Note: the PDK is modified. The flow below ran on ASAP7 with modified .lib files, in which the cells' delays, pin capacitances and power were randomly rescaled. The results are therefore not those of the original ASAP7. The other PDK files (.lef, .gds, wire RC) are unchanged.

### config.mk
export PLATFORM = asap7
export DESIGN_NAME = ahb_sram_bridge
export DESIGN_NICKNAME = d
export VERILOG_FILES = /design/src/rtl/ahb_pkg.sv /design/src/rtl/ahb_strb_gen.sv /design/src/rtl/ahb_sram_bridge.sv
export SDC_FILE = /design/constraint.sdc
export NUM_CORES = 1
export LEC_CHECK = 0
export BUFFER_PORTS_ARGS = -buffer_cell BUFx4_ASAP7_75t_R
export CAP_MARGIN = 20
export CORE_UTILIZATION = 38
export CORNER = TC
export DETAILED_ROUTE_END_ITERATION = 7
export GPL_ROUTABILITY_DRIVEN = 0
export GPL_TIMING_DRIVEN = 0
export PLACE_DENSITY = 0.95
export SLEW_MARGIN = 20
export SYNTH_ARGS = -nofsm -noshare
export SYNTH_HDL_FRONTEND = slang
export SYNTH_SLANG_ARGS = --single-unit
export TC_NLDM_LIB_FILES = /design/modified/asap7sc7p5t_AO_RVT_TT_nldm_211120.lib /design/modified/asap7sc7p5t_INVBUF_RVT_TT_nldm_220122.lib /design/modified/asap7sc7p5t_OA_RVT_TT_nldm_211120.lib /design/modified/asap7sc7p5t_SIMPLE_RVT_TT_nldm_211120.lib /design/modified/asap7sc7p5t_SEQ_RVT_TT_nldm_220123.lib
export TNS_END_PERCENT = 1
### constraint.sdc
# times in ps, capacitances in fF
create_clock -name clk -period 230 [get_ports clk]
set_input_delay 34.5 -clock clk [delete_from_list [all_inputs] [get_ports clk]]
set_output_delay 34.5 -clock clk [all_outputs]
set_load 0.5 [all_outputs]
### src/rtl/ahb_pkg.sv
// Shared AHB-Lite encodings and the data-phase state type for the SRAM bridge.
package ahb_pkg;

  localparam logic [1:0] HTRANS_IDLE   = 2'b00;
  localparam logic [1:0] HTRANS_BUSY   = 2'b01;
  localparam logic [1:0] HTRANS_NONSEQ = 2'b10;
  localparam logic [1:0] HTRANS_SEQ    = 2'b11;

  localparam logic [1:0] HRESP_OKAY  = 2'b00;
  localparam logic [1:0] HRESP_ERROR = 2'b01;

  localparam logic [2:0] HSIZE_BYTE  = 3'd0;
  localparam logic [2:0] HSIZE_HALF  = 3'd1;
  localparam logic [2:0] HSIZE_WORD  = 3'd2;
  localparam logic [2:0] HSIZE_DWORD = 3'd3;

  typedef enum logic [2:0] {
    ST_IDLE,
    ST_WR,
    ST_WDONE,
    ST_RWAIT,
    ST_RD,
    ST_ERR1,
    ST_ERR2
  } dphase_e;

endpackage

### src/rtl/ahb_strb_gen.sv
// Byte-lane strobe generator: derives lane enables from HSIZE and the
// in-word address offset, and flags oversize or misaligned transfers.
module ahb_strb_gen #(
  parameter  int DW = 32,
  localparam int NB = DW / 8,
  localparam int LB = $clog2(NB)
) (
  input  logic [2:0]    hsize_i,
  input  logic [LB-1:0] addr_lo_i,
  output logic [NB-1:0] strb_o,
  output logic          err_o
);

  int unsigned sz;
  int unsigned off;

  always_comb begin
    sz     = 32'(hsize_i);
    off    = 32'(addr_lo_i);
    err_o  = (sz > 32'(LB)) || ((off & ((32'd1 << sz) - 32'd1)) != 32'd0);
    strb_o = '0;
    // Contiguous run of 2**HSIZE lanes starting at the byte offset.
    for (int unsigned b = 0; b < 32'(NB); b++)
      strb_o[b] = (b >= off) && (b < off + (32'd1 << sz));
  end

endmodule

### src/rtl/ahb_sram_bridge.sv
// AHB-Lite slave front-end for a single-port synchronous SRAM macro:
// one data-phase FSM, byte-lane writes, RD_LAT-cycle reads, two-cycle ERROR.
module ahb_sram_bridge
  import ahb_pkg::*;
#(
  parameter int DW     = 32,
  parameter int AW     = 32,
  parameter int MEM_AW = 10,
  parameter int RD_LAT = 1
) (
  input  logic              clk,
  input  logic              rst,
  input  logic              HSEL,
  input  logic              HWRITE,
  input  logic              HREADYIN,
  input  logic [AW-1:0]     HADDR,
  input  logic [1:0]        HTRANS,
  input  logic [2:0]        HSIZE,
  input  logic [2:0]        HBURST,
  input  logic [DW-1:0]     HWDATA,
  output logic              HREADYOUT,
  output logic [1:0]        HRESP,
  output logic [DW-1:0]     HRDATA,
  output logic              o_we,
  output logic [MEM_AW-1:0] o_waddr,
  output logic [DW/8-1:0]   o_wstrb,
  output logic [DW-1:0]     o_wdata,
  output logic              o_re,
  output logic [MEM_AW-1:0] o_raddr,
  input  logic [DW-1:0]     i_rdata
);

  localparam int NB = DW / 8;
  localparam int LB = $clog2(NB);

  dphase_e           state_q, state_d;
  logic [MEM_AW-1:0] waddr_q, waddr_d;
  logic [NB-1:0]     wstrb_q, wstrb_d;

  logic [NB-1:0]     strb;
  logic              size_err, hi_err, illegal;
  logic              acc, valid_rd, conflict, ready;
  logic [MEM_AW-1:0] widx;
  logic              unused_ok;

  assign unused_ok = ^{HBURST, HTRANS[0]};

  ahb_strb_gen #(.DW(DW)) u_strb (
    .hsize_i   (HSIZE),
    .addr_lo_i (HADDR[LB-1:0]),
    .strb_o    (strb),
    .err_o     (size_err)
  );

  assign widx = HADDR[MEM_AW+LB-1:LB];

  generate
    if (AW > MEM_AW + LB) begin : g_hi
      assign hi_err = |HADDR[AW-1:MEM_AW+LB];
    end else begin : g_nohi
      assign hi_err = 1'b0;
    end
  endgenerate

  assign illegal = size_err | hi_err;

  // Conflict detection ignores HREADYIN: during our own data phase it mirrors
  // HREADYOUT, and including it would close a combinational loop.
  assign valid_rd = HSEL & HTRANS[1] & ~HWRITE & ~illegal;
  assign acc      = HSEL & HTRANS[1] & HREADYIN & ready;

  always_comb begin
    ready    = 1'b1;
    HRESP    = HRESP_OKAY;
    HRDATA   = '0;
    conflict = 1'b0;
    case (state_q)
      ST_WR: begin
        conflict = valid_rd && (widx == waddr_q);
        ready    = ~conflict;
      end
      ST_RWAIT: ready = 1'b0;
      ST_RD:    HRDATA = i_rdata;
      ST_ERR1: begin
        ready = 1'b0;
        HRESP = HRESP_ERROR;
      end
      ST_ERR2:  HRESP = HRESP_ERROR;
      default: ;
    endcase
  end

  assign HREADYOUT = ready;

  always_comb begin
    state_d = ST_IDLE;
    waddr_d = waddr_q;
    wstrb_d = wstrb_q;
    if (!ready) begin
      case (state_q)
        ST_WR:    state_d = ST_WDONE;
        ST_RWAIT: state_d = ST_RD;
        ST_ERR1:  state_d = ST_ERR2;
        default:  state_d = ST_IDLE;
      endcase
    end else if (acc) begin
      if (illegal) begin
        state_d = ST_ERR1;
      end else if (HWRITE) begin
        state_d = ST_WR;
        waddr_d = widx;
        wstrb_d = strb;
      end else begin
        state_d = (RD_LAT == 2) ? ST_RWAIT : ST_RD;
      end
    end
  end

  always_ff @(posedge clk) begin
    if (rst) begin
      state_q <= ST_IDLE;
      waddr_q <= '0;
      wstrb_q <= '0;
    end else begin
      state_q <= state_d;
      waddr_q <= waddr_d;
      wstrb_q <= wstrb_d;
    end
  end

  // Strobes are gated by rst so a write in flight at reset never lands.
  assign o_we    = (state_q == ST_WR) & ~rst;
  assign o_waddr = waddr_q;
  assign o_wstrb = wstrb_q;
  assign o_wdata = HWDATA;
  assign o_re    = acc & ~HWRITE & ~illegal & ~conflict & ~rst;
  assign o_raddr = widx;

endmodule
### asap7_excerpts/config.mk
# Some lines of asap7/config.mk
# A value set with ?= is a default, which the design's own settings replace.
export DONT_USE_CELLS          = *x1p*_ASAP7* *xp*_ASAP7*
export DONT_USE_CELLS          += SDF* ICG*
export IO_PLACER_H             ?= M4
export IO_PLACER_V             ?= M5
export MIN_ROUTING_LAYER       ?= M2
export MIN_CLK_ROUTING_LAYER   ?= M4
export MAX_ROUTING_LAYER       ?= M7
### asap7_excerpts/tech.lef
# Some lines of asap7/lef/asap7_tech_1x_201209.lef
LAYER M2
  TYPE ROUTING ;
  DIRECTION HORIZONTAL ;
  WIDTH 0.018 ;
  PITCH 0.045 0.036 ;
END M2
LAYER M3
  TYPE ROUTING ;
  DIRECTION VERTICAL ;
  PITCH 0.036 ;
  WIDTH 0.018 ;
END M3
LAYER M4
  TYPE ROUTING ;
  DIRECTION HORIZONTAL ;
  PITCH 0.048 ;
  WIDTH 0.024 ;
END M4
LAYER M5
  TYPE ROUTING ;
  DIRECTION VERTICAL ;
  PITCH 0.048 ;
  WIDTH 0.024 ;
END M5
LAYER M6
  TYPE ROUTING ;
  DIRECTION HORIZONTAL ;
  PITCH 0.064 ;
  WIDTH 0.032 ;
END M6
LAYER M7
  TYPE ROUTING ;
  DIRECTION VERTICAL ;
  PITCH 0.064 ;
  WIDTH 0.032 ;
  TYPE ROUTING ;
  DIRECTION VERTICAL ;
END M7
# Some lines of asap7/lef/asap7sc7p5t_28_R_1x_220121a.lef
SITE asap7sc7p5t
  CLASS CORE ;
  SIZE 0.054 BY 0.270 ;
END asap7sc7p5t
### asap7_excerpts/setRC.tcl
# Some lines of asap7/setRC.tcl
# kohm/um and fF/um, for estimates until the routed wires are extracted.
set_layer_rc -layer M2 -resistance 4.62311E-02 -capacitance 1.84542E-01
set_layer_rc -layer M3 -resistance 3.63251E-02 -capacitance 1.53955E-01
set_layer_rc -layer M4 -resistance 2.03083E-02 -capacitance 1.89434E-01
set_layer_rc -layer M5 -resistance 1.93005E-02 -capacitance 1.71593E-01
set_layer_rc -layer M6 -resistance 1.18619E-02 -capacitance 1.76146E-01
set_layer_rc -layer M7 -resistance 1.25311E-02 -capacitance 1.47030E-01
set_wire_rc -signal -resistance 3.23151E-02 -capacitance 1.73323E-01
set_wire_rc -clock -resistance 5.13971E-02 -capacitance 1.44549E-01
### asap7_excerpts/modified/cells.lib
/* modified .lib: these are not the original PDK's values */
/* Excerpt of the modified library that the flow read. Cells: for some kinds of gate, the type with
   the most instances after synthesis. It also covers part of the worst setup path after synthesis.
   Delay tables are given for some arcs of that path, cut to the rows and columns near its slews and
   loads. Where several tables fit an arc's edges, the slowest sets its delay; tables that set no
   delay on this path are left out. The other tables are samples, cut to their first index points.
   Units and nominal conditions, the same in each file, are given once. Other cells, attributes and
   tables are omitted. */
/* /design/modified/asap7sc7p5t_AO_RVT_TT_nldm_211120.lib (modified) */
library (asap7sc7p5t_AO_RVT_TT_nldm_211120) {
  delay_model : table_lookup;
  capacitive_load_unit (1,ff);
  leakage_power_unit : "1pW";
  time_unit : "1ps";
  voltage_unit : "1V";
  nom_voltage : 0.7;
  lu_table_template (delay_template_7x7_x1) {
    variable_1 : input_net_transition;
    variable_2 : total_output_net_capacitance;
  }
  cell (AO222x2_ASAP7_75t_R) {
    area : 0.17496;
    pin (Y) {
      direction : output;
      function : "(A1 * A2) + (B1 * B2) + (C1 * C2)";
      max_capacitance : 92.16;
      timing () {
        related_pin : "A2";
        timing_sense : positive_unate;
        timing_type : combinational;
        when : "(A1 * B1 * !B2 * C1 * !C2)";
        cell_fall (delay_template_7x7_x1) {
          index_1 ("10, 20, 40");
          index_2 ("1.44, 2.88");
          values ( \
            "33.6572, 36.9955", \
            "35.3398, 38.6654", \
            "38.4063, 41.7377" \
          );
        }
      }
    }
    pin (A1) {
      direction : input;
      capacitance : 0.476724;
    }
    pin (A2) {
      direction : input;
      capacitance : 0.447759;
    }
    pin (B1) {
      direction : input;
      capacitance : 0.473626;
    }
    pin (B2) {
      direction : input;
      capacitance : 0.43417;
    }
    pin (C1) {
      direction : input;
      capacitance : 0.512555;
    }
    pin (C2) {
      direction : input;
      capacitance : 0.474835;
    }
  }
  cell (AOI211x1_ASAP7_75t_R) {
    area : 0.17496;
    leakage_power () {
      value : 100.653;
    }
    pin (Y) {
      direction : output;
      function : "(!A1 * !B * !C) + (!A2 * !B * !C)";
      max_capacitance : 46.08;
    }
    pin (A1) {
      direction : input;
      capacitance : 0.714576;
    }
    pin (A2) {
      direction : input;
      capacitance : 0.7874;
    }
    pin (B) {
      direction : input;
      capacitance : 0.766185;
    }
    pin (C) {
      direction : input;
      capacitance : 0.838845;
    }
  }
}
/* /design/modified/asap7sc7p5t_INVBUF_RVT_TT_nldm_220122.lib (modified) */
library (asap7sc7p5t_INVBUF_RVT_TT_nldm_211120) {
  lu_table_template (delay_template_7x7_x1) {
    variable_1 : input_net_transition;
    variable_2 : total_output_net_capacitance;
  }
  power_lut_template (power_template_7x7_x1) {
    variable_1 : input_transition_time;
    variable_2 : total_output_net_capacitance;
  }
  cell (BUFx2_ASAP7_75t_R) {
    area : 0.0729;
    leakage_power () {
      value : 196.453;
    }
    pin (Y) {
      direction : output;
      function : "A";
      max_capacitance : 92.16;
      timing () {
        related_pin : "A";
        timing_sense : positive_unate;
        timing_type : combinational;
        cell_rise (delay_template_7x7_x1) {
          index_1 ("5, 10");
          index_2 ("1.44, 2.88");
          values ( \
            "9.94068, 11.8869", \
            "10.9842, 12.8895" \
          );
        }
      }
      internal_power () {
        related_pin : "A";
        rise_power (power_template_7x7_x1) {
          index_1 ("5, 10");
          index_2 ("1.44, 2.88, 5.76");
          values ( \
            "0.173793, 0.182104, 0.189609", \
            "0.170148, 0.177769, 0.186268" \
          );
        }
      }
    }
    pin (A) {
      direction : input;
      capacitance : 0.352624;
    }
  }
  cell (INVx1_ASAP7_75t_R) {
    area : 0.04374;
    leakage_power () {
      value : 46.0429;
    }
    pin (Y) {
      direction : output;
      function : "!A";
      max_capacitance : 46.08;
      timing () {
        related_pin : "A";
        timing_sense : negative_unate;
        timing_type : combinational;
        cell_rise (delay_template_7x7_x1) {
          index_1 ("5, 10, 20");
          index_2 ("0.72, 1.44, 2.88");
          values ( \
            "4.21336, 6.00316, 9.50105", \
            "5.30661, 7.0857, 10.5609", \
            "7.07185, 9.31385, 12.9104" \
          );
        }
      }
    }
    pin (A) {
      direction : input;
      capacitance : 0.42775;
    }
  }
}
/* /design/modified/asap7sc7p5t_OA_RVT_TT_nldm_211120.lib (modified) */
library (asap7sc7p5t_OA_RVT_TT_nldm_211120) {
  lu_table_template (delay_template_7x7_x1) {
    variable_1 : input_net_transition;
    variable_2 : total_output_net_capacitance;
  }
  cell (OA211x2_ASAP7_75t_R) {
    area : 0.11664;
    leakage_power () {
      value : 131.51;
    }
    pin (Y) {
      direction : output;
      function : "(A1 * B * C) + (A2 * B * C)";
      max_capacitance : 92.16;
      timing () {
        related_pin : "A1";
        timing_sense : positive_unate;
        timing_type : combinational;
        cell_rise (delay_template_7x7_x1) {
          index_1 ("5, 10, 20");
          index_2 ("1.44, 2.88, 5.76");
          values ( \
            "22.1418, 25.6656, 31.5489", \
            "23.3277, 26.8559, 32.7322", \
            "25.9327, 29.4482, 35.3071" \
          );
        }
      }
    }
    pin (A1) {
      direction : input;
      capacitance : 0.37095;
    }
    pin (A2) {
      direction : input;
      capacitance : 0.39285;
    }
    pin (B) {
      direction : input;
      capacitance : 0.299297;
    }
    pin (C) {
      direction : input;
      capacitance : 0.307385;
    }
  }
}
/* /design/modified/asap7sc7p5t_SIMPLE_RVT_TT_nldm_211120.lib (modified) */
library (asap7sc7p5t_SIMPLE_RVT_TT_nldm_211120) {
  lu_table_template (delay_template_7x7_x1) {
    variable_1 : input_net_transition;
    variable_2 : total_output_net_capacitance;
  }
  power_lut_template (power_template_7x7_x1) {
    variable_1 : input_transition_time;
    variable_2 : total_output_net_capacitance;
  }
  cell (AND2x2_ASAP7_75t_R) {
    area : 0.08748;
    leakage_power () {
      value : 125.82;
    }
    pin (Y) {
      direction : output;
      function : "(A * B)";
      max_capacitance : 92.16;
      timing () {
        related_pin : "B";
        timing_sense : positive_unate;
        timing_type : combinational;
        cell_fall (delay_template_7x7_x1) {
          index_1 ("10, 20, 40");
          index_2 ("1.44, 2.88, 5.76");
          values ( \
            "9.93499, 11.4286, 13.9702", \
            "11.6988, 13.1827, 15.7313", \
            "14.7996, 16.335, 18.8758" \
          );
        }
      }
      internal_power () {
        related_pin : "B";
        rise_power (power_template_7x7_x1) {
          index_1 ("5, 10");
          index_2 ("1.44, 2.88");
          values ( \
            "0.168093, 0.175703", \
            "0.164846, 0.172373" \
          );
        }
      }
    }
    pin (A) {
      direction : input;
      capacitance : 0.314162;
    }
    pin (B) {
      direction : input;
      capacitance : 0.342109;
    }
  }
  cell (NAND2x1_ASAP7_75t_R) {
    area : 0.08748;
    leakage_power () {
      value : 139.59;
    }
    pin (Y) {
      direction : output;
      function : "(!A) + (!B)";
      max_capacitance : 46.08;
      timing () {
        related_pin : "A";
        timing_sense : negative_unate;
        timing_type : combinational;
        cell_rise (delay_template_7x7_x1) {
          index_1 ("5, 10");
          index_2 ("0.72, 1.44, 2.88");
          values ( \
            "7.1602, 9.2055, 13.1947", \
            "8.34382, 10.4563, 14.4322" \
          );
        }
      }
    }
    pin (A) {
      direction : input;
      capacitance : 0.663423;
    }
    pin (B) {
      direction : input;
      capacitance : 0.663522;
    }
  }
  cell (NOR2x1_ASAP7_75t_R) {
    area : 0.08748;
    leakage_power () {
      value : 96.0135;
    }
    pin (Y) {
      direction : output;
      function : "(!A * !B)";
      max_capacitance : 46.08;
      timing () {
        related_pin : "A";
        timing_sense : negative_unate;
        timing_type : combinational;
        cell_rise (delay_template_7x7_x1) {
          index_1 ("5, 10, 20");
          index_2 ("0.72, 1.44");
          values ( \
            "4.93795, 6.43068", \
            "5.73794, 7.24246", \
            "7.00809, 8.68223" \
          );
        }
      }
    }
    pin (A) {
      direction : input;
      capacitance : 0.981333;
    }
    pin (B) {
      direction : input;
      capacitance : 0.996836;
    }
  }
  cell (OR4x1_ASAP7_75t_R) {
    area : 0.10206;
    leakage_power () {
      value : 113.698;
    }
    pin (Y) {
      direction : output;
      function : "(A) + (B) + (C) + (D)";
      max_capacitance : 46.08;
      timing () {
        related_pin : "C";
        timing_sense : positive_unate;
        timing_type : combinational;
        cell_fall (delay_template_7x7_x1) {
          index_1 ("10, 20");
          index_2 ("1.44, 2.88, 5.76");
          values ( \
            "27.9431, 32.4357, 39.9393", \
            "29.3281, 33.8086, 41.3193" \
          );
        }
      }
    }
    pin (A) {
      direction : input;
      capacitance : 0.423284;
    }
    pin (B) {
      direction : input;
      capacitance : 0.391817;
    }
    pin (C) {
      direction : input;
      capacitance : 0.388922;
    }
    pin (D) {
      direction : input;
      capacitance : 0.402735;
    }
  }
  cell (OR5x1_ASAP7_75t_R) {
    area : 0.11664;
    pin (Y) {
      direction : output;
      function : "(A) + (B) + (C) + (D) + (E)";
      max_capacitance : 46.08;
      timing () {
        related_pin : "A";
        timing_sense : positive_unate;
        timing_type : combinational;
        cell_fall (delay_template_7x7_x1) {
          index_1 ("5, 10");
          index_2 ("0.72, 1.44");
          values ( \
            "25.0288, 28.12", \
            "25.5647, 28.6497" \
          );
        }
      }
    }
    pin (A) {
      direction : input;
      capacitance : 0.366829;
    }
    pin (B) {
      direction : input;
      capacitance : 0.333464;
    }
    pin (C) {
      direction : input;
      capacitance : 0.332284;
    }
    pin (D) {
      direction : input;
      capacitance : 0.332732;
    }
    pin (E) {
      direction : input;
      capacitance : 0.35922;
    }
  }
  cell (TIELOx1_ASAP7_75t_R) {
    area : 0.04374;
    leakage_power () {
      value : 1.87082;
    }
    pin (L) {
      direction : output;
      function : "0";
    }
  }
  cell (XNOR2x2_ASAP7_75t_R) {
    area : 0.16038;
    leakage_power () {
      value : 182.133;
    }
    pin (Y) {
      direction : output;
      function : "(A * B) + (!A * !B)";
      max_capacitance : 92.16;
      timing () {
        related_pin : "A";
        timing_sense : positive_unate;
        timing_type : combinational;
        when : "B";
        cell_rise (delay_template_7x7_x1) {
          index_1 ("5, 10");
          index_2 ("1.44, 2.88");
          values ( \
            "16.7581, 19.5862", \
            "17.6417, 20.4695" \
          );
        }
      }
    }
    pin (A) {
      direction : input;
      capacitance : 0.768397;
    }
    pin (B) {
      direction : input;
      capacitance : 0.742875;
    }
  }
}
/* /design/modified/asap7sc7p5t_SEQ_RVT_TT_nldm_220123.lib (modified) */
library (asap7sc7p5t_SEQ_RVT_TT_nldm_220123) {
  lu_table_template (delay_template_7x7) {
    variable_1 : input_net_transition;
    variable_2 : total_output_net_capacitance;
  }
  power_lut_template (passive_power_template_7x1) {
    variable_1 : input_transition_time;
  }
  cell (DFFHQNx1_ASAP7_75t_R) {
    area : 0.2916;
    leakage_power () {
      value : 360.687;
    }
    pin (QN) {
      direction : output;
      function : "IQN";
      max_capacitance : 46.08;
      timing () {
        related_pin : "CLK";
        timing_sense : non_unate;
        timing_type : rising_edge;
        cell_fall (delay_template_7x7) {
          index_1 ("5, 10, 20");
          index_2 ("1.44, 2.88");
          values ( \
            "31.8963, 37.1353", \
            "32.9909, 38.2304", \
            "35.0528, 40.2912" \
          );
        }
      }
    }
    pin (CLK) {
      direction : input;
      capacitance : 0.34181;
      internal_power () {
        when : "(!D * !QN)";
        fall_power (passive_power_template_7x1) {
          index_1 ("5, 10");
          values ( \
            "0.573837, 0.570405" \
          );
        }
      }
    }
    pin (D) {
      direction : input;
      capacitance : 0.402352;
    }
    ff (IQN,IQNN) {
      clocked_on : "CLK";
      next_state : "!D";
    }
  }
}
# results with the modified .lib
## The excerpt's cells in the synthesized netlist

Cells by type:

| library cell | number | area (um2) |
|---|---|---|
| BUFx2 | 52 | 3.791 |
| AND2x2 | 38 | 3.324 |
| INVx1 | 20 | 0.875 |
| DFFHQNx1 | 17 | 4.957 |
| NAND2x1 | 16 | 1.400 |
| OA211x2 | 11 | 1.283 |
| OR4x1 | 7 | 0.714 |
| OR5x1 | 6 | 0.700 |
| XNOR2x2 | 4 | 0.642 |
| NOR2x1 | 4 | 0.350 |
| AOI211x1 | 3 | 0.525 |
| AO222x2 | 1 | 0.175 |
| TIELOx1 | 1 | 0.044 |
| other types (18) | 44 | 5.715 |
| total | 224 | 24.494 |

## Cell delays on the worst setup path before layout

Ideal clock, no wire load.

| launch | value |
|---|---|
| path kind | reg-to-output |
| launch clock arrival | 0.0 ps |

Arcs:

| library cell | pins | edges | input transition (ps) | fanout | load capacitance (fF) | arc delay (ps) | output arrival (ps) |
|---|---|---|---|---|---|---|---|
| DFFHQNx1 | CLK->QN | rise->fall | 0.0 | 4 | 2.51 | 34.7 | 34.7 |
| AO222x2 | A2->Y | fall->fall | 20.4 | 1 | 0.37 | 32.9 | 67.6 |
| OR5x1 | A->Y | fall->fall | 8.9 | 1 | 0.37 | 23.9 | 91.5 |
| OR5x1 | A->Y | fall->fall | 9.2 | 2 | 0.75 | 25.6 | 117.1 |
| OR4x1 | C->Y | fall->fall | 11.1 | 3 | 2.02 | 29.9 | 147.1 |
| AND2x2 | B->Y | fall->fall | 15.7 | 1 | 0.50 | 10.0 | 157.0 |

| at the end point | value |
|---|---|
| data arrival time | 157.0 ps |
| data required time | 195.5 ps |
| path slack | 38.5 ps |

# results with the modified .lib
==> summary.txt <==
Run status
  – Status: complete, no violations

Floorplan
  – Die height: 10.0 um
  – IO Count: 202
  – Initial core utilization: 0.391
  – Die area: 101 um^2
  – Core ar.: around 63 um^2
  – Die W: 10.0 um
  – Site Rows: 29

Timing
  – Slew @ Worst Pin: 25.5 ps
  – Slew Limit Fails: 0
  – Tmin final: about 230 ps
  – Clock Skew: approximately 1.4 ps
  – Final hold vios: 0
  – Setup violators final: 0
  – Fmax achieved: 4360 MHz
  – Final period utilization: 0.996
  – Hold slack: 18.7 ps
  – Max_slew headroom: 0.920
  – RSZ-0062 raised after global routing: true

Synth
  – YS warnings: 1
  – Flops & latches, synth: 17
  – Synth Area per Inst: 0.109 um^2
  – Library cells used by synthesis: 31
  – Synth async-reset ratio: 0
  – Post-synthesis cell count: 224
  – Cell area after synthesis: 24.5 um^2
  – Sequential share of the synthesized area: 0.202
  – Prevailing post-synth register cell: DFFHQNx1
  – Syn Nets: 333

Detailed routing
  – Via count: 2513
  – Drt total wl: slightly above 800 um
  – Number of remaining DRC errors: 0
  – Wire per inst: 1.80 um
  – Avg Vias per Cell: 5.57
  – Iter 0 DRT Violations: 24
  – Final antenna-violating net count: 0
  – First-pass detailed-route iteration total: 2

Placement
  – Hpwl dp: 725 um
  – Port Buffers: 163
  – Dpl cells: 445

CTS
  – Htree depth: 1
  – Clk pin slew, worst setup/hold paths: between 10 and 15 ps
  – Clock Tree Buf Depth: 2
  – Hold-fix buffers, CTS: 0
  – Clock latency at the later pin of the worst-skew pair: 23 ps
  – Root Driver: BUFx2
  – Clock sinks: 17
  – CTS buffer count: 3
  – CTS tree: built

Global route
  – Pin count of the biggest net entering global routing: 11
  – Vias in the first global route: 2471
  – First-pass GRT wire length: between 1 and 1.5 mm
  – Gr usage total: 0.0915
  – Gr ovfl total: 0

Setup path
  – Crit path DAT: 195 ps
  – Startpoint Class: flip-flop
  – Setup CP Type: flip-flop to output port
  – Most common cell on crit path: OR5x1
  – Worst-path cell chain: AO222x2 -> OR5x1 -> OR5x1 -> OR4x1 -> AND2x2 -> BUFx6f
  – CP max stage delay: 39 ps
  – Crit Path Max Fanout: 4
  – CP max-delay cell: DFFHQNx1
  – Critical Path RT: around 200 ps
  – Crit path capture type: output port

Final layout
  – Fraction of layout cells with a size suffix above 1: 0.763
  – Filler cells: 325
  – Ant. Diodes: 0
  – Area Overhead vs Synth: 77.4%
  – Cell Count, Final, Fillers Out: 451
  – Most common cell after layout, fill and taps aside: BUFx4
  – Commonest cells after routing, fill and taps aside: BUFx4 (162), BUFx2 (56), AND2x2 (38), INVx1 (20), DFFHQNx1 (17)
  – Fin nets: 503

Power and ir drop
  – Static leakage: 72.5 nW
  – Total Power: 0.000214 W
  – PD cells: a little under 5000 nW/um^2
  – Maximum vdd drop: 1.49 mV

Job
  – Max-cap check violation count: 0

Worst hold path
  – Worst min-delay path category: primary input to flip-flop
==> metal layers <==
| layer | routed length [um] | track usage | vias to the layer above |
|---|---|---|---|
| M1 | - | - | 1016 |
| M2 | 274 | 0.171 | 1185 |
| M3 | 344 | 0.179 | 224 |
| M4 | 119 | 0.0498 | 88 |
| M5 | 71 | 0.0485 | 0 |
| M6 | 0 | 0 | 0 |
| M7 | 0 | 0 | - |
==> cells by family after synthesis <==
| group | Yosys count | share of synthesized area |
|---|---|---|
| AO/OA/AOI/OAI | 25 | 0.136 |
| XOR/XNOR | 6 | 0.0393 |
| buffers and inverters | 87 | 0.287 |
| flip-flops | 17 | 0.202 |
| other | 1 | 0.00179 |
| AND/OR/NAND/NOR | 88 | 0.333 |
==> power breakdown <==
part | switching, W | internal (W)
clock network | 0.0000223 | 0.0000179
logic | 0.0000193 | 0.0000660
registers | 0.000000192 | 0.0000883
==> worst max-delay path, delay by kind of cell, from the launching register on <==
kind	cells	cell delay, ps
buf+inv	1	8
simple gates	4	91
flops	1	39
compound gates	1	33
==> final cells by class <==
type	count	area, um^2	area share
timing repair buffer	165	17.0	0.391
multi-input combinational	119	12.5	0.287
buffer	67	6.15	0.142
sequential	17	4.96	0.114
tap	58	1.69	0.0389
inverter	20	0.875	0.0201
clock buffer	4	0.292	0.00671
tie	1	0.0437	0.00101
==> path summary, 6_finish.rpt <==
kind	startpoint	to	slack, ps	depth (start not counted)
setup reg to reg	state_q[1]$_SDFF_PP0_	o_waddr[5]$_SDFFE_PP0P_	50	8
hold reg to reg	o_wstrb[1]$_SDFFE_PP0P_	o_wstrb[1]$_SDFFE_PP0P_	39	3
hold / removal	rst	o_wstrb[1]$_SDFFE_PP0P_	19	2
setup / recovery	o_waddr[0]$_SDFFE_PP0P_	HREADYOUT	0.9	6
==> per-stage QoR <==
step	setup TNS (ps)	util	setup slack, ps	instance area, um^2
3_5_place_dp	0	0.684	9.64	42.8
6_report	0	0.694	0.903	43.4
5_1_grt	-4.45	0.694	-3.30	43.4
4_1_cts	0	0.690	0.296	43.2
3_3_place_gp	0	0.684	10.5	42.8
2_1_floorplan	0	-	38.5	24.5
==> repair_timing <==
action	CTS	global route
resized for setup	2	0
pin swaps	2	0
setup buffers	0	2
setup endpoints to repair	1	2
==> cells in the mapped netlist (3+ instances only) <==
master,count,area share
BUFx2,52,0.15
BUFx6f,12,0.071
XNOR2x2,4,0.026
OR4x1,7,0.029
OA211x2,11,0.052
NOR2x1,4,0.014
OR3x1,5,0.018
OR2x2,3,0.011
INVx1,20,0.036
AND2x2,38,0.14
AOI211x1,3,0.021
NAND2x1,16,0.057
AND3x1,4,0.014
DFFHQNx1,17,0.20
OR5x1,6,0.029
==> state kept, by name, indices dropped and copies added, names as in the netlist <==
name,flops
o_wstrb,4
state_q,3
o_waddr,10
(Power assumes the default switching activity.)
